The PDK used here is IHP SG13G2 with a modified .lib file: the timing, capacitance and power values were changed, while the .lef, .gds and wire RC files are unchanged. All results below are for the modified .lib, and differ from what the original PDK gives.

**config.mk**
```make
export PLATFORM = ihp-sg13g2
export DESIGN_NAME = lcd_write_sequencer
export DESIGN_NICKNAME = d
export VERILOG_FILES = /design/src/rtl/lcd_pkg.sv /design/src/rtl/lcd_strobe_sync.sv /design/src/rtl/lcd_write_sequencer.sv
export SDC_FILE = /design/constraint.sdc
export NUM_CORES = 1
export LEC_CHECK = 0
export ABC_AREA = 1
export BUFFER_PORTS_ARGS = -buffer_cell sg13g2_buf_2
export CAP_MARGIN = 20
export CORE_MARGIN = 20
export CORE_UTILIZATION = 25
export DETAILED_ROUTE_END_ITERATION = 16
export GPL_ROUTABILITY_DRIVEN = 0
export LIB_FILES = /design/modified/sg13g2_stdcell_typ_1p20V_25C.lib
export SKIP_LAST_GASP = 1
export SYNTH_ARGS = -nofsm -noshare
export SYNTH_HDL_FRONTEND = slang
export SYNTH_SLANG_ARGS = --single-unit
```
**constraint.sdc**
```tcl
create_clock -name clk -period 2.11 [get_ports clk]
set_input_delay 0.422 -clock clk [delete_from_list [all_inputs] [get_ports clk]]
set_output_delay 0.422 -clock clk [all_outputs]
set_load 0.01 [all_outputs]
```
**src/rtl/lcd_pkg.sv**
```systemverilog
// Shared types, command codes and default timing for the LCD write sequencer.
package lcd_pkg;

  typedef enum logic [2:0] {
    ST_IDLE  = 3'd0,
    ST_SETUP = 3'd1,
    ST_PULSE = 3'd2,
    ST_HOLD  = 3'd3,
    ST_EXEC  = 3'd4
  } lcd_state_t;

  localparam logic [7:0] CMD_CLEAR    = 8'h01;
  localparam logic [7:0] CMD_HOME     = 8'h02;
  localparam logic [7:0] CMD_HOME_ALT = 8'h03;

  localparam int DEF_SETUP_CYC     = 2;
  localparam int DEF_PULSE_CYC     = 12;
  localparam int DEF_HOLD_CYC      = 2;
  localparam int DEF_EXEC_CYC      = 1000;
  localparam int DEF_LONG_EXEC_CYC = 40000;
  localparam int DEF_CNT_W         = 16;

  // Clear and return-home are the only instructions needing the long execution wait.
  function automatic logic is_long_cmd(input logic rs, input logic [7:0] data);
    return !rs && (data == CMD_CLEAR || data == CMD_HOME || data == CMD_HOME_ALT);
  endfunction

endpackage

```
**src/rtl/lcd_strobe_sync.sv**
```systemverilog
// Two-flop synchronizer with reset preset and falling-edge detect on the synced value.
module lcd_strobe_sync
  import lcd_pkg::*;
#(
  parameter logic RESET_VAL = 1'b1
) (
  input  logic clk,
  input  logic rst_n,
  input  logic d,
  output logic q,
  output logic fall
);

  logic meta;
  logic prev;

  always_ff @(posedge clk or negedge rst_n) begin
    if (!rst_n) begin
      meta <= RESET_VAL;
      q    <= RESET_VAL;
      prev <= RESET_VAL;
    end else begin
      meta <= d;
      q    <= meta;
      prev <= q;
    end
  end

  assign fall = prev & ~q;

endmodule

```
**src/rtl/lcd_write_sequencer.sv**
```systemverilog
// Turns each decoded master write into a timed HD44780-style write cycle with busy pacing.
// state | meaning
// IDLE  | waiting for a strobe falling edge with the LCD addressed
// SETUP | data/RS driven, lcd_e low
// PULSE | lcd_e high
// HOLD  | lcd_e low, data/RS still held
// EXEC  | waiting for the LCD controller to finish the instruction
module lcd_write_sequencer
  import lcd_pkg::*;
#(
  parameter int SETUP_CYC     = DEF_SETUP_CYC,
  parameter int PULSE_CYC     = DEF_PULSE_CYC,
  parameter int HOLD_CYC      = DEF_HOLD_CYC,
  parameter int EXEC_CYC      = DEF_EXEC_CYC,
  parameter int LONG_EXEC_CYC = DEF_LONG_EXEC_CYC,
  parameter int CNT_W         = DEF_CNT_W
) (
  input  logic       clk,
  input  logic       rst_n,
  input  logic       enable,
  input  logic       lcd_en,
  input  logic       rs_sel,
  input  logic [7:0] bus_in,
  output logic [7:0] lcd_data,
  output logic       lcd_rs,
  output logic       lcd_rw,
  output logic       lcd_e,
  output logic       busy,
  output logic       overrun
);

  localparam logic [CNT_W-1:0] SETUP_LOAD = CNT_W'(SETUP_CYC - 1);
  localparam logic [CNT_W-1:0] PULSE_LOAD = CNT_W'(PULSE_CYC - 1);
  localparam logic [CNT_W-1:0] HOLD_LOAD  = CNT_W'(HOLD_CYC - 1);
  localparam logic [CNT_W-1:0] EXEC_LOAD  = CNT_W'(EXEC_CYC - 1);
  localparam logic [CNT_W-1:0] LONG_LOAD  = CNT_W'(LONG_EXEC_CYC - 1);

  logic             enable_sync;
  logic             enable_fall;
  logic             lcd_en_meta;
  logic             lcd_en_sync;
  logic             write_req;
  lcd_state_t       state;
  logic [CNT_W-1:0] cnt;

  lcd_strobe_sync #(.RESET_VAL(1'b1)) u_enable_sync (
    .clk   (clk),
    .rst_n (rst_n),
    .d     (enable),
    .q     (enable_sync),
    .fall  (enable_fall)
  );

  always_ff @(posedge clk or negedge rst_n) begin
    if (!rst_n) begin
      lcd_en_meta <= 1'b1;
      lcd_en_sync <= 1'b1;
    end else begin
      lcd_en_meta <= lcd_en;
      lcd_en_sync <= lcd_en_meta;
    end
  end

  assign write_req = enable_fall & lcd_en_sync;
  assign lcd_rw    = 1'b0;

  always_ff @(posedge clk or negedge rst_n) begin
    if (!rst_n) begin
      state    <= ST_IDLE;
      cnt      <= '0;
      lcd_data <= 8'h00;
      lcd_rs   <= 1'b0;
      lcd_e    <= 1'b0;
      busy     <= 1'b0;
      overrun  <= 1'b0;
    end else begin
      overrun <= write_req && (state != ST_IDLE);
      unique case (state)
        ST_IDLE: begin
          if (write_req) begin
            lcd_data <= bus_in;
            lcd_rs   <= rs_sel;
            cnt      <= SETUP_LOAD;
            busy     <= 1'b1;
            state    <= ST_SETUP;
          end
        end
        ST_SETUP: begin
          if (cnt == '0) begin
            cnt   <= PULSE_LOAD;
            lcd_e <= 1'b1;
            state <= ST_PULSE;
          end else begin
            cnt <= cnt - CNT_W'(1);
          end
        end
        ST_PULSE: begin
          if (cnt == '0) begin
            cnt   <= HOLD_LOAD;
            lcd_e <= 1'b0;
            state <= ST_HOLD;
          end else begin
            cnt <= cnt - CNT_W'(1);
          end
        end
        ST_HOLD: begin
          if (cnt == '0) begin
            cnt   <= is_long_cmd(lcd_rs, lcd_data) ? LONG_LOAD : EXEC_LOAD;
            state <= ST_EXEC;
          end else begin
            cnt <= cnt - CNT_W'(1);
          end
        end
        ST_EXEC: begin
          if (cnt == '0) begin
            busy  <= 1'b0;
            state <= ST_IDLE;
          end else begin
            cnt <= cnt - CNT_W'(1);
          end
        end
        default: begin
          lcd_e <= 1'b0;
          busy  <= 1'b0;
          state <= ST_IDLE;
        end
      endcase
    end
  end

endmodule

```
**ihp-sg13g2_excerpts/config.mk**
```make
# Some lines of ihp-sg13g2/config.mk
# A value set with ?= is a default, which the design's own settings replace.
export DONT_USE_CELLS += \
sg13g2_lgcp_1 \
sg13g2_sighold \
sg13g2_slgcp_1 \
sg13g2_dfrbp_2
export IO_PLACER_V ?= Metal2
export IO_PLACER_H ?= Metal3
export CORE_MARGIN ?= 17.5
export PLACE_DENSITY ?= 0.65
export MIN_ROUTING_LAYER    ?= Metal2
export MAX_ROUTING_LAYER    ?= Metal5
```
**ihp-sg13g2_excerpts/tech.lef**
```lef
# Some lines of ihp-sg13g2/lef/sg13g2_tech.lef
LAYER Metal2
  TYPE ROUTING ;
  DIRECTION VERTICAL ;
  PITCH 0.48 ;
  WIDTH 0.20 ;
END Metal2
LAYER Metal3
  TYPE ROUTING ;
  DIRECTION HORIZONTAL ;
  PITCH 0.42 ;
  WIDTH 0.20 ;
END Metal3
LAYER Metal4
  TYPE ROUTING ;
  DIRECTION VERTICAL ;
  PITCH 0.48 ;
  WIDTH 0.20 ;
END Metal4
LAYER Metal5
  TYPE ROUTING ;
  DIRECTION HORIZONTAL ;
  PITCH 0.42 ;
  WIDTH 0.20 ;
END Metal5
# Some lines of ihp-sg13g2/lef/sg13g2_stdcell.lef
SITE CoreSite
  CLASS CORE ;
  SIZE 0.48 BY 3.78 ;
END CoreSite
```
**ihp-sg13g2_excerpts/setRC.tcl**
```tcl
# Some lines of ihp-sg13g2/setRC.tcl
# Resistance in kohm and capacitance in pF, per um of wire. Final timing uses extracted values instead.
set_layer_rc -layer Metal2 -resistance 2.53519E-03 -capacitance 1.69121E-04
set_layer_rc -layer Metal3 -resistance 1.54329E-03 -capacitance 1.82832E-04
set_layer_rc -layer Metal4 -resistance 6.31424E-04 -capacitance 1.66454E-04
set_layer_rc -layer Metal5 -resistance 6.84051E-04 -capacitance 8.57431E-05
set_wire_rc -signal -resistance 2.07259E-03 -capacitance 1.73072E-04
set_wire_rc -clock -resistance 2.48603E-03 -capacitance 1.44812E-04
```
**ihp-sg13g2_excerpts/modified/cells.lib**
```liberty
/* modified .lib (not the original values) */
/* Excerpt of the modified library that the flow read. It holds, for a selection of cell families,
   the type with the most total area after synthesis. Some cells of the worst setup path after
   synthesis are included. Some of that path's arcs have their delay table, with only the index
   points near the path's slews and loads. Further tables are examples, with their first few index
   points only. Everything else is left out. */
/* /design/modified/sg13g2_stdcell_typ_1p20V_25C.lib (modified) */
library (sg13g2_stdcell_typ_1p20V_25C) {
  delay_model : table_lookup;
  capacitive_load_unit (1,pf);
  leakage_power_unit : "1pW";
  time_unit : "1ns";
  voltage_unit : "1V";
  nom_voltage : 1.2;
  power_lut_template (POWER_7x7ds1) {
    variable_1 : input_transition_time;
    variable_2 : total_output_net_capacitance;
  }
  lu_table_template (TIMING_DELAY_7x7ds1) {
    variable_1 : input_net_transition;
    variable_2 : total_output_net_capacitance;
  }
  power_lut_template (passive_POWER_7x1ds1) {
    variable_1 : input_transition_time;
  }
  cell (sg13g2_a21oi_1) {
    area : 9.072;
    cell_leakage_power : 46.9356;
    pin (Y) {
      direction : "output";
      function : "!((A1*A2)+B1)";
      timing () {
        related_pin : "A1";
        timing_sense : negative_unate;
        timing_type : combinational;
        cell_rise (TIMING_DELAY_7x7ds1) {
          index_1 ("0.0186, 0.0966, 0.174");
          index_2 ("0.001, 0.0234");
          values ( \
            "0.0473793, 0.18049", \
            "0.0733743, 0.213274", \
            "0.087604, 0.240837" \
          );
        }
      }
    }
    pin (A1) {
      direction : "input";
      capacitance : 0.00430991;
      rise_capacitance : 0.00426987;
      fall_capacitance : 0.00434995;
    }
    pin (A2) {
      direction : "input";
      capacitance : 0.00436077;
      rise_capacitance : 0.00442702;
      fall_capacitance : 0.00429452;
    }
    pin (B1) {
      direction : "input";
      capacitance : 0.00411595;
      rise_capacitance : 0.00421678;
      fall_capacitance : 0.00401514;
    }
  }
  cell (sg13g2_and2_1) {
    area : 9.072;
    cell_leakage_power : 92.1987;
    pin (X) {
      direction : "output";
      function : "(A*B)";
      timing () {
        related_pin : "A";
        timing_sense : positive_unate;
        timing_type : combinational;
        cell_rise (TIMING_DELAY_7x7ds1) {
          index_1 ("0.0186, 0.0966");
          index_2 ("0.001, 0.0234");
          values ( \
            "0.0914905, 0.186413", \
            "0.135912, 0.232178" \
          );
        }
      }
    }
    pin (A) {
      direction : "input";
      capacitance : 0.0031782;
      rise_capacitance : 0.00318046;
      fall_capacitance : 0.00317593;
    }
    pin (B) {
      direction : "input";
      capacitance : 0.00317015;
      rise_capacitance : 0.00323687;
      fall_capacitance : 0.00310343;
    }
  }
  cell (sg13g2_buf_4) {
    area : 14.5152;
    cell_leakage_power : 215.907;
    pin (X) {
      direction : "output";
      function : "A";
      timing () {
        related_pin : "A";
        timing_sense : positive_unate;
        timing_type : combinational;
        cell_fall (TIMING_DELAY_7x7ds1) {
          index_1 ("0.0186, 0.0966, 0.174");
          index_2 ("0.001, 0.0936");
          values ( \
            "0.0512046, 0.10385", \
            "0.081873, 0.135345", \
            "0.10211, 0.157293" \
          );
        }
      }
    }
    pin (A) {
      direction : "input";
      capacitance : 0.00522003;
      rise_capacitance : 0.00544147;
      fall_capacitance : 0.00499861;
    }
  }
  cell (sg13g2_dfrbpq_1) {
    area : 48.9888;
    cell_leakage_power : 229.732;
    pin (Q) {
      direction : "output";
      function : "IQ";
      timing () {
        related_pin : "CLK";
        timing_sense : non_unate;
        timing_type : rising_edge;
        cell_fall (TIMING_DELAY_7x7ds1) {
          index_1 ("0.0186, 0.0966");
          index_2 ("0.001, 0.0234, 0.039");
          values ( \
            "0.237599, 0.322042, 0.375346", \
            "0.295517, 0.380154, 0.433669" \
          );
        }
      }
    }
    pin (CLK) {
      direction : "input";
      capacitance : 0.00362828;
      rise_capacitance : 0.00388985;
      fall_capacitance : 0.00332312;
      internal_power () {
        rise_power (passive_POWER_7x1ds1) {
          index_1 ("0.0186, 0.0966, 0.174");
          values ( \
            "0.00684902, 0.00660951, 0.00662588" \
          );
        }
      }
    }
    pin (D) {
      direction : "input";
      capacitance : 0.0018597;
      rise_capacitance : 0.00184648;
      fall_capacitance : 0.00187293;
    }
    pin (RESET_B) {
      direction : "input";
      capacitance : 0.00666352;
      rise_capacitance : 0.00667653;
      fall_capacitance : 0.00665268;
    }
    ff (IQ,IQN) {
      clear : "RESET_B'";
      clocked_on : "CLK";
      next_state : "D";
    }
  }
  cell (sg13g2_inv_1) {
    area : 5.4432;
    cell_leakage_power : 42.8422;
    pin (Y) {
      direction : "output";
      function : "!(A)";
      timing () {
        related_pin : "A";
        timing_sense : negative_unate;
        timing_type : combinational;
        cell_fall (TIMING_DELAY_7x7ds1) {
          index_1 ("0.0186, 0.0966");
          index_2 ("0.001, 0.0234");
          values ( \
            "0.0184919, 0.0670978", \
            "0.0369063, 0.109601" \
          );
        }
      }
      internal_power () {
        related_pin : "A";
        rise_power (POWER_7x7ds1) {
          index_1 ("0.0186, 0.0966, 0.174");
          index_2 ("0.001, 0.0234");
          values ( \
            "0.000911022, 0.00117152", \
            "0.000910752, 0.00102651", \
            "0.00102084, 0.00099309" \
          );
        }
      }
    }
    pin (A) {
      direction : "input";
      capacitance : 0.0031542;
      rise_capacitance : 0.00321112;
      fall_capacitance : 0.00309728;
    }
  }
  cell (sg13g2_mux2_1) {
    area : 18.144;
    cell_leakage_power : 105.926;
    pin (X) {
      direction : "output";
      function : "(!S*A0)+(S*A1)";
      timing () {
        related_pin : "A0";
        timing_sense : positive_unate;
        timing_type : combinational;
        cell_rise (TIMING_DELAY_7x7ds1) {
          index_1 ("0.0186, 0.0966, 0.174");
          index_2 ("0.001, 0.0234");
          values ( \
            "0.087094, 0.164946", \
            "0.126244, 0.204463", \
            "0.152886, 0.232089" \
          );
        }
      }
    }
    pin (A0) {
      direction : "input";
      capacitance : 0.00411521;
      rise_capacitance : 0.00417805;
      fall_capacitance : 0.00405236;
    }
    pin (A1) {
      direction : "input";
      capacitance : 0.00426922;
      rise_capacitance : 0.00433181;
      fall_capacitance : 0.00420663;
    }
    pin (S) {
      direction : "input";
      capacitance : 0.00747446;
      rise_capacitance : 0.00754295;
      fall_capacitance : 0.00740596;
    }
  }
  cell (sg13g2_nand2_1) {
    area : 7.2576;
    cell_leakage_power : 72.3086;
    pin (Y) {
      direction : "output";
      function : "!(A*B)";
    }
    pin (A) {
      direction : "input";
      capacitance : 0.00354969;
      rise_capacitance : 0.003601;
      fall_capacitance : 0.00349839;
    }
    pin (B) {
      direction : "input";
      capacitance : 0.00366309;
      rise_capacitance : 0.00380812;
      fall_capacitance : 0.00351805;
    }
  }
  cell (sg13g2_nand4_1) {
    area : 10.8864;
    pin (Y) {
      direction : "output";
      function : "!(A*B*C*D)";
      timing () {
        related_pin : "A";
        timing_sense : negative_unate;
        timing_type : combinational;
        cell_fall (TIMING_DELAY_7x7ds1) {
          index_1 ("0.0186, 0.0966");
          index_2 ("0.001, 0.0234");
          values ( \
            "0.0588565, 0.243296", \
            "0.0857823, 0.277586" \
          );
        }
      }
    }
    pin (A) {
      direction : "input";
      capacitance : 0.00353137;
      rise_capacitance : 0.00357004;
      fall_capacitance : 0.00349268;
    }
    pin (B) {
      direction : "input";
      capacitance : 0.00370272;
      rise_capacitance : 0.00382159;
      fall_capacitance : 0.00358384;
    }
    pin (C) {
      direction : "input";
      capacitance : 0.00372576;
      rise_capacitance : 0.00386026;
      fall_capacitance : 0.00359126;
    }
    pin (D) {
      direction : "input";
      capacitance : 0.00368919;
      rise_capacitance : 0.00383916;
      fall_capacitance : 0.00353923;
    }
  }
  cell (sg13g2_nor2_1) {
    area : 7.2576;
    cell_leakage_power : 60.5342;
    pin (Y) {
      direction : "output";
      function : "!(A+B)";
      internal_power () {
        related_pin : "B";
        rise_power (POWER_7x7ds1) {
          index_1 ("0.0186, 0.0966");
          index_2 ("0.001, 0.0234, 0.039");
          values ( \
            "0.00130969, 0.00155465, 0.00155612", \
            "0.00126078, 0.00140614, 0.00142697" \
          );
        }
      }
    }
    pin (A) {
      direction : "input";
      capacitance : 0.00422655;
      rise_capacitance : 0.00418693;
      fall_capacitance : 0.00426616;
    }
    pin (B) {
      direction : "input";
      capacitance : 0.00405749;
      rise_capacitance : 0.00415995;
      fall_capacitance : 0.00395502;
    }
  }
  cell (sg13g2_nor2b_1) {
    area : 9.072;
    pin (Y) {
      direction : "output";
      function : "!(A+!B_N)";
      timing () {
        related_pin : "A";
        timing_sense : negative_unate;
        timing_type : combinational;
        cell_fall (TIMING_DELAY_7x7ds1) {
          index_1 ("0.0966, 0.174");
          index_2 ("0.001, 0.0234, 0.039");
          values ( \
            "0.0361865, 0.100622, 0.132118", \
            "0.0457643, 0.129486, 0.166465" \
          );
        }
      }
    }
    pin (A) {
      direction : "input";
      capacitance : 0.00406364;
      rise_capacitance : 0.00416636;
      fall_capacitance : 0.00396092;
    }
    pin (B_N) {
      direction : "input";
      capacitance : 0.00314964;
      rise_capacitance : 0.00319162;
      fall_capacitance : 0.00310768;
    }
  }
  cell (sg13g2_o21ai_1) {
    area : 9.072;
    cell_leakage_power : 106.378;
    pin (Y) {
      direction : "output";
      function : "!((A1+A2)*B1)";
      timing () {
        related_pin : "A1";
        timing_sense : negative_unate;
        timing_type : combinational;
        cell_rise (TIMING_DELAY_7x7ds1) {
          index_1 ("0.0186, 0.0966");
          index_2 ("0.001, 0.0234, 0.039");
          values ( \
            "0.0741941, 0.248226, 0.367392", \
            "0.105837, 0.284196, 0.403676" \
          );
        }
      }
    }
    pin (A1) {
      direction : "input";
      capacitance : 0.00431558;
      rise_capacitance : 0.00443415;
      fall_capacitance : 0.00419702;
    }
    pin (A2) {
      direction : "input";
      capacitance : 0.00427597;
      rise_capacitance : 0.00451525;
      fall_capacitance : 0.00403668;
    }
    pin (B1) {
      direction : "input";
      capacitance : 0.00410833;
      rise_capacitance : 0.00422351;
      fall_capacitance : 0.00399314;
    }
  }
  cell (sg13g2_or2_1) {
    area : 9.072;
    cell_leakage_power : 54.0006;
    pin (X) {
      direction : "output";
      function : "(A+B)";
      timing () {
        related_pin : "A";
        timing_sense : positive_unate;
        timing_type : combinational;
        cell_rise (TIMING_DELAY_7x7ds1) {
          index_1 ("0.0186, 0.0966, 0.174");
          index_2 ("0.001, 0.0234, 0.039");
          values ( \
            "0.05073, 0.110107, 0.149197", \
            "0.0841774, 0.144025, 0.183163", \
            "0.105747, 0.166378, 0.205478" \
          );
        }
      }
    }
    pin (A) {
      direction : "input";
      capacitance : 0.00274031;
      rise_capacitance : 0.00272982;
      fall_capacitance : 0.00275079;
    }
    pin (B) {
      direction : "input";
      capacitance : 0.0025498;
      rise_capacitance : 0.00260735;
      fall_capacitance : 0.00249225;
    }
  }
  cell (sg13g2_tielo) {
    area : 7.2576;
    cell_leakage_power : 25.4531;
    pin (L_LO) {
      direction : "output";
      function : "0";
    }
  }
  cell (sg13g2_xnor2_1) {
    area : 14.5152;
    cell_leakage_power : 128.546;
    pin (Y) {
      direction : "output";
      function : "!(A^B)";
      timing () {
        related_pin : "A";
        timing_sense : non_unate;
        timing_type : combinational;
        cell_rise (TIMING_DELAY_7x7ds1) {
          index_1 ("0.0186, 0.0966");
          index_2 ("0.001, 0.0234, 0.039");
          values ( \
            "0.0429729, 0.147268, 0.218314", \
            "0.0647309, 0.172681, 0.244014" \
          );
        }
      }
    }
    pin (A) {
      direction : "input";
      capacitance : 0.00680237;
      rise_capacitance : 0.00684253;
      fall_capacitance : 0.00676221;
    }
    pin (B) {
      direction : "input";
      capacitance : 0.00615686;
      rise_capacitance : 0.00618263;
      fall_capacitance : 0.00613108;
    }
  }
}
```
(results with the modified .lib)
# ---- Yosys cells after proc, flatten, opt, wreduce, memory -nomap -nowiden
# Index checks and enable logic that the tools add are counted.
dict set report totals {
  latch_bits 0
  mem_bits_rw 0
  mem_bits_ro 0
  out_inout_bits 13
  memories 0
  inputBits 13
  elab_cells 65
  regBits 36
}
dict set report classes {
  n_eq_ne 13
  mul 0
  n_bitwise 5
  add_sub_neg 1
  n_div 0
  shifts 0
  mux 18
  n_reduce_logical 16
  n_lt_le_gt_ge 0
}
# operator n
set op_table {}
lappend op_table {{2-to-1 mux 16 bit} 6}
lappend op_table {{one-hot mux 16 bit (5 select lines)} 1}
lappend op_table {{equality test 8 x 2 -> 1 bit (second input constant)} 2}
lappend op_table {{logical NOT 16 bit} 1}
lappend op_table {{subtractor 16 x 1 -> 16 bit (second input constant)} 1}
lappend op_table {{2-to-1 mux 3 bit} 5}
lappend op_table {{one-hot mux 3 bit (5 select lines)} 1}
lappend op_table {{inequality test 2 bit (second input constant)} 6}
lappend op_table {{AND reduction 3 bit} 3}
lappend op_table {{equality test 8 x 1 -> 1 bit (second input constant)} 1}
lappend op_table {{equality test 3 x 2 -> 1 bit (second input constant)} 2}
lappend op_table {{one-hot mux 1 bit (3 select lines)} 2}
lappend op_table {{OR reduction 3 bit} 2}
lappend op_table {{AND reduction 5 bit} 1}
lappend op_table {{nonzero test 5 bit} 1}
lappend op_table {{equality test 3 x 1 -> 1 bit (second input constant)} 1}
lappend op_table {{equality test 3 bit (second input constant)} 1}
lappend op_table {{logical NOT 3 bit} 1}
lappend op_table {{2-to-1 mux 1 bit} 3}
lappend op_table {{inverter 1 bit} 3}
lappend op_table {{nonzero test 3 bit} 1}
lappend op_table {{AND 1 bit} 2}
lappend op_table {{logical AND 1 bit} 2}
lappend op_table {{logical OR 1 bit} 2}
lappend op_table {{other kinds (2)} 2}

# ---- Depth between registers and ports, before layout
dict set report logic_depth {
  ltp_word 7
  depth_mapped 14
  mapped_depth_nobuf 13
}

# ---- Hierarchy
# Synthesis repeated with hierarchy kept, for this count alone.
dict set report unflattened {
  hier_cells 224
  hier_area_um2 3378.4
}
# mod n_inst cells_per_inst seq_area_each_um2 area_per_inst_um2
set by_module_without_submodules {}
lappend by_module_without_submodules {lcd_write_sequencer 1 218 1616.6 3204.2}
lappend by_module_without_submodules {lcd_strobe_sync 1 6 147.0 174.2}

# ---- Worst setup path before layout
# OpenSTA, ideal clock, no wires.
dict set report synth_path {
  path_kind {register -> register}
  from {reg cnt[0]}
  to {reg cnt[11]}
  synth_period_minus_slack_ns 2.112
  setup_ns 0.180
  slack_ns -0.002
  path_stages_with_launch 15
  required_ns 1.930
  arrival_time_ns 1.932
  n_path_buf 1
  cell_sequence {dfrbpq_1 -> nor2_2 -> nand4_1 -> nor3_2 -> nand3_1 -> nor3_2 -> nand3_1 -> nor3_2 -> nor2b_1 -> nor2b_2 -> nor2b_2 -> buf_4 -> nor2_1 -> inv_1 -> nor2b_1}
}
dict set report synth_via {
  elab_chain_cells 3
  elab_cells_between_ends 9
  classes_between {add/sub: 1; eq/ne: 1; mux: 5; reduce/logical: 2}
}
# element line_no
set synth_lines {}
lappend synth_lines {{from (decl)} lcd_write_sequencer.sv:44} ;# logic [CNT_W-1:0] cnt;
lappend synth_lines {{from (signal assigned)} lcd_write_sequencer.sv:94} ;# cnt <= cnt - CNT_W'(1);
lappend synth_lines {{from (signal assigned)} lcd_write_sequencer.sv:103} ;# cnt <= cnt - CNT_W'(1);
lappend synth_lines {{from (signal assigned)} lcd_write_sequencer.sv:108} ;# cnt <= is_long_cmd(lcd_rs, lcd_data) ? LONG_LOAD : EXEC_LOAD;
lappend synth_lines {{subtractor 16 x 1 -> 16 bit or logical NOT 16 bit (tied branches)} n/a}
lappend synth_lines {{2-to-1 mux 16 bit, or another cell as far along} lcd_write_sequencer.sv:115} ;# if (cnt == '0) begin
lappend synth_lines {{one-hot mux 16 bit (5 select lines) or AND reduction 3 bit (tied branches)} n/a}
# Parallel ways exist; a longest one is shown, timed or not. The select of a mux whose other input is x is not followed.
# A chain may end at the register's enable or synchronous reset.

# ---- Final worst setup path
dict set report layout_path {
  from {reg cnt[1]}
  to {reg cnt[11]}
}
# Same word-level chain as after synthesis.

# ---- The excerpt's cells in the synthesized netlist
# cell n total_area_um2
set synth_cell_usage {}
lappend synth_cell_usage {dfrbpq_1 36 1763.6}
lappend synth_cell_usage {nor2_1 54 391.9}
lappend synth_cell_usage {inv_1 34 185.1}
lappend synth_cell_usage {nand2_1 23 166.9}
lappend synth_cell_usage {nor2b_1 14 127.0}
lappend synth_cell_usage {xnor2_1 7 101.6}
lappend synth_cell_usage {a21oi_1 10 90.7}
lappend synth_cell_usage {mux2_1 5 90.7}
lappend synth_cell_usage {o21ai_1 6 54.4}
lappend synth_cell_usage {buf_4 2 29.0}
lappend synth_cell_usage {nand4_1 2 21.8}
lappend synth_cell_usage {and2_1 1 9.1}
lappend synth_cell_usage {or2_1 1 9.1}
lappend synth_cell_usage {tielo 1 7.3}
lappend synth_cell_usage {{types not in the excerpt (11)} 32 339.3}
lappend synth_cell_usage {{all cells} 228 3387.5}

# ---- Cell delays on the worst setup path before layout
# OpenSTA, ideal clock, no wires.
dict set report synth_path_start {
  path_kind {register -> register}
  launch_clk_at_ns 0.0000
}
# cell pins edge_in_out in_slew_ns fanout load_cap_pF cell_delay_ns t_out_ns
set synth_path_arcs {}
lappend synth_path_arcs {dfrbpq_1 CLK->Q rise->fall 0.0000 5 0.0279 0.3234 0.3234}
lappend synth_path_arcs {nor2_2 A->Y fall->rise 0.1416 2 0.0098 0.0851 0.4085}
lappend synth_path_arcs {nand4_1 A->Y rise->fall 0.0619 4 0.0212 0.2436 0.6521}
lappend synth_path_arcs {nor3_2 C->Y fall->rise 0.2694 3 0.0140 0.1412 0.7933}
lappend synth_path_arcs {nand3_1 A->Y rise->fall 0.1308 4 0.0212 0.2236 1.0169}
lappend synth_path_arcs {nor3_2 C->Y fall->rise 0.2086 4 0.0172 0.1451 1.1621}
lappend synth_path_arcs {nand3_1 A->Y rise->fall 0.1390 4 0.0207 0.2239 1.3859}
lappend synth_path_arcs {nor3_2 C->Y fall->rise 0.2064 4 0.0168 0.1426 1.5285}
lappend synth_path_arcs {nor2b_1 A->Y rise->fall 0.1364 1 0.0077 0.0632 1.5917}
lappend synth_path_arcs {nor2b_2 A->Y fall->rise 0.0441 3 0.0164 0.0713 1.6630}
lappend synth_path_arcs {nor2b_2 A->Y rise->fall 0.0740 5 0.0242 0.0604 1.7234}
lappend synth_path_arcs {buf_4 A->X fall->fall 0.0461 10 0.0374 0.0828 1.8063}
lappend synth_path_arcs {nor2_1 B->Y fall->rise 0.0357 1 0.0032 0.0452 1.8514}
lappend synth_path_arcs {inv_1 A->Y rise->fall 0.0426 1 0.0031 0.0294 1.8809}
lappend synth_path_arcs {nor2b_1 B_N->Y fall->fall 0.0195 1 0.0019 0.0516 1.9325}
dict set report synth_capture {
  arrival_time_ns 1.9325
  required_ns 1.9300
  slack_ns -0.0024
}

(results with the modified .lib)
==> results by group <==
Setup path
  – CP Launch Type: flop
  – Setup Crit Path Kind: reg2reg
  – CP max-delay cell: dfrbpq_2
  – CP max FO: 6
  – Crit path required time: 2.12 ns
  – Worst setup EP type: flop
  – CP cell instances: nor2_2, nand4_1, buf_2, nor3_2, nand3_1, nor3_2, nand3_1, buf_2, nor3_2, nor2b_1, nor2b_2, nor2b_2, buf_2, nand2_2, nor2_1, nor2b_1
  – Crit path DAT: 2.07 ns
  – Biggest cell delay along the critical path: 0.30 ns

Global routing
  – First-pass GRT wire length: 8510 µm
  – Grt ovf: 0
  – Vias in the first global route: 1506
  – Initial antenna violation count: 0
  – Largest net degree at the start of global routing: 9
  – GR Util All Layers: 3.168%

Final layout
  – Diode count: 0
  – Fin area: 0.003970 mm²
  – Share of cells above drive strength 1: 20.34%
  – Fill count: 896
  – Nets: 301
  – Area growth, synth to finish: 17.19%

Detailed routing
  – Initial DRC count: 39
  – Total wire length: 5517 µm
  – Routed via count: 1498
  – Routed len/inst: 19.02 µm
  – Antenna-violating nets left: 0
  – First-pass DRT Iterations: 4
  – Via density: 5.166
  – # DRC: 0

STA
  – Max-fanout violation count: 0
  – Final clock skew: 0.007197 ns
  – Fin. max-slew vios: 0
  – Final Hold Fails: 0
  – RSZ-0062 raised after global routing: true
  – Final Critical Period: 2.061 ns
  – Slew HR: 84.79%
  – Worst-margin pin slew: 0.3813 ns
  – Tcrit/Tclk final: 97.70%
  – Hold WS: 0.3077 ns
  – Fmax: 485.1 MHz
  – Setup violators final: 0

Flow run
  – Maxcap violations: 0

CTS
  – Root buf cell: buf_4
  – Clock Path Buffers: 2
  – CTS Sinks: 36
  – Skew-Pair Late Insertion Delay: 0.20 ns
  – CTS tree: built
  – TritonCTS buffer count: 9
  – CTS H-tree depth: 3
  – Hold_buf cts: 0
  – Clock slew at reported path FFs: 0.04 ns

Yosys
  – Flops & latches, synth: 36
  – Commonest cells in the netlist: nor2_1, dfrbpq_1, inv_1, nand2_1, nor2b_1
  – Biggest area consumer among synthesized cells: dfrbpq_1
  – Register area share after synthesis: 52.06%
  – Syn_nets: 241
  – Yosys warning count: 1
  – Cell variety after synth: 25
  – Synth area leaders: dfrbpq_1, nor2_1, inv_1
  – Cell with the most instances after synthesis: nor2_1
  – Post-Syn Area: 0.003387 mm²
  – Mapped Cells: 228
  – Synth top area share: 52.06%
  – Syn_area_per_cell: 14.86 µm²
  – Ys flop type: dfrbpq_1

Pwr
  – Clock power frac: 16.8%
  – Sequential power share: 42.6%
  – Combinational share of power: 40.6%
  – Internal: 0.001230 W
  – Sw Share: 42.29%
  – Max VDD drop: 0.004582 V
  – Power per Cell Area: 537.1 mW/mm²
  – Pleak: 268.0 nW
  – Sw Pwr: 0.0009019 W

Die
  – Die ar.: 0.02446 mm²
  – Die width: 156.4 µm
  – Core area: 0.01317 mm²
  – Row count: 30
  – Die Span Y: 156.4 µm
  – Initial core utilization: 25.72%
  – Top Ports: 26
  – Number of tapcells: 0

Run status
  – Status: completed

Placement
  – Post-DP Area: 0.003656 mm²
  – Input/output buffers: 24
  – Dpl hpwl: 4077 µm

Worst hold path
  – Hold Path Class: reg2reg
-- routing by layer --
metal / global-route usage [%] / wire [µm] / up-vias
Metal2: 6.876 / 2804 / 641
Metal5: 0 / 0 / -
Metal3: 5.879 / 2643 / 11
Metal1: - / - / 846
Metal4: 0 / 69 / 0
-- timing repair --
action | 4_1_cts | 5_1_grt
endpoints found under the setup margin | 1 | 19
cloned | 0 | 0
setup buffers | 1 | 15
gates resized for setup | 0 | 12
pin swaps | 1 | 8
-- cells by family after synthesis --
| logic type | after synthesis | share of synthesized area (%) |
|---|---|---|
| compound gates | 16 | 4.285 |
| xor+xnor | 10 | 4.285 |
| buf+inv | 39 | 6.963 |
| flops | 36 | 52.06 |
| mux | 5 | 2.678 |
| other cells | 1 | 0.2142 |
| simple gates | 121 | 29.51 |
-- power groups by stage --
stage	Sequential (W)	Clock, W	Combinational (W)
after CTS	0.000915	0.000370	0.000800
after detailed placement	0.000919	0	0.000792
after global placement	0.000917	0	0.000781
after floorplan	0.000917	0	0.000559
final	0.000908	0.000359	0.000866
after global routing	0.000928	0.000399	0.000973
-- sequential cells by signal, summed over array words and instances, names as in the netlist --
name and count:
lcd_e 1, lcd_en_sync 1, busy 1, state 3, overrun 1, lcd_rs 1
u_enable_sync.prev 1, u_enable_sync.q 1, lcd_en_meta 1, lcd_data 8, cnt 16, u_enable_sync.meta 1
-- per-stage QoR --
stage | setup WS (ns) | setup TNS, ns | utilization [%] | std cells | power [W]
after floorplan | -0.002439 | -0.002439 | - | 228 | 0.001476
after CTS | 0.02372 | 0 | 29.09 | 275 | 0.002085
after detailed placement | 0.03547 | 0 | 27.75 | 261 | 0.001711
final | 0.04861 | 0 | 30.14 | 290 | 0.002132
after global placement | 0.07258 | 0 | 27.75 | 261 | 0.001698
after global routing | -0.1065 | -1.212 | 30.14 | 290 | 0.002299
-- placed cells by master (no fill, tap or decap) --
master    instances
a21oi_1          10
and2_1            1
buf_1            25
buf_2            32
buf_4             9
dfrbpq_1         32
dfrbpq_2          4
inv_1            33
inv_2             1
inv_4             1
mux2_1            5
nand2_1          21
nand2_2           3
nand2b_1          8
nand3_1           3
nand4_1           2
nor2_1           53
nor2_2            4
nor2b_1          14
nor2b_2           2
nor3_1            5
nor3_2            3
nor4_1            1
o21ai_1           6
or2_1             1
tielo             1
xnor2_1           7
xor2_1            3
-- worst paths after layout --
kind | from | to | slack, ns | depth (start not counted)
setup / recovery | cnt[1] | cnt[11] | 0.05 | 16
hold / removal | lcd_en_meta | lcd_en_sync | 0.31 | 0
setup reg to reg | cnt[1] | cnt[11] | 0.05 | 16
hold reg to reg | lcd_en_meta | lcd_en_sync | 0.31 | 0
max in group asynchronous | rst_n | overrun | 1.13 | 3
min in group asynchronous | rst_n | lcd_data[6] | 0.52 | 1
-- critical path: cells and delay by family (launching register included) --
kind | cells | cell delay (ns)
buffers and inverters | 3 | 0.27
flip-flops | 1 | 0.30
AND/OR/NAND/NOR | 13 | 1.29
-- layout make-up --
type                    instances  area [µm²]  share of cell area, %
flip-flops and latches         36        1771                  44.61
tie cells                       1       7.258                 0.1828
repair buffers                 53       435.5                  10.97
inverters                      35       197.8                  4.982
clock buffers                  13       166.9                  4.205
multi-input cells             152        1392                  35.05
No activity file was read; power rests on OpenSTA's default activity.
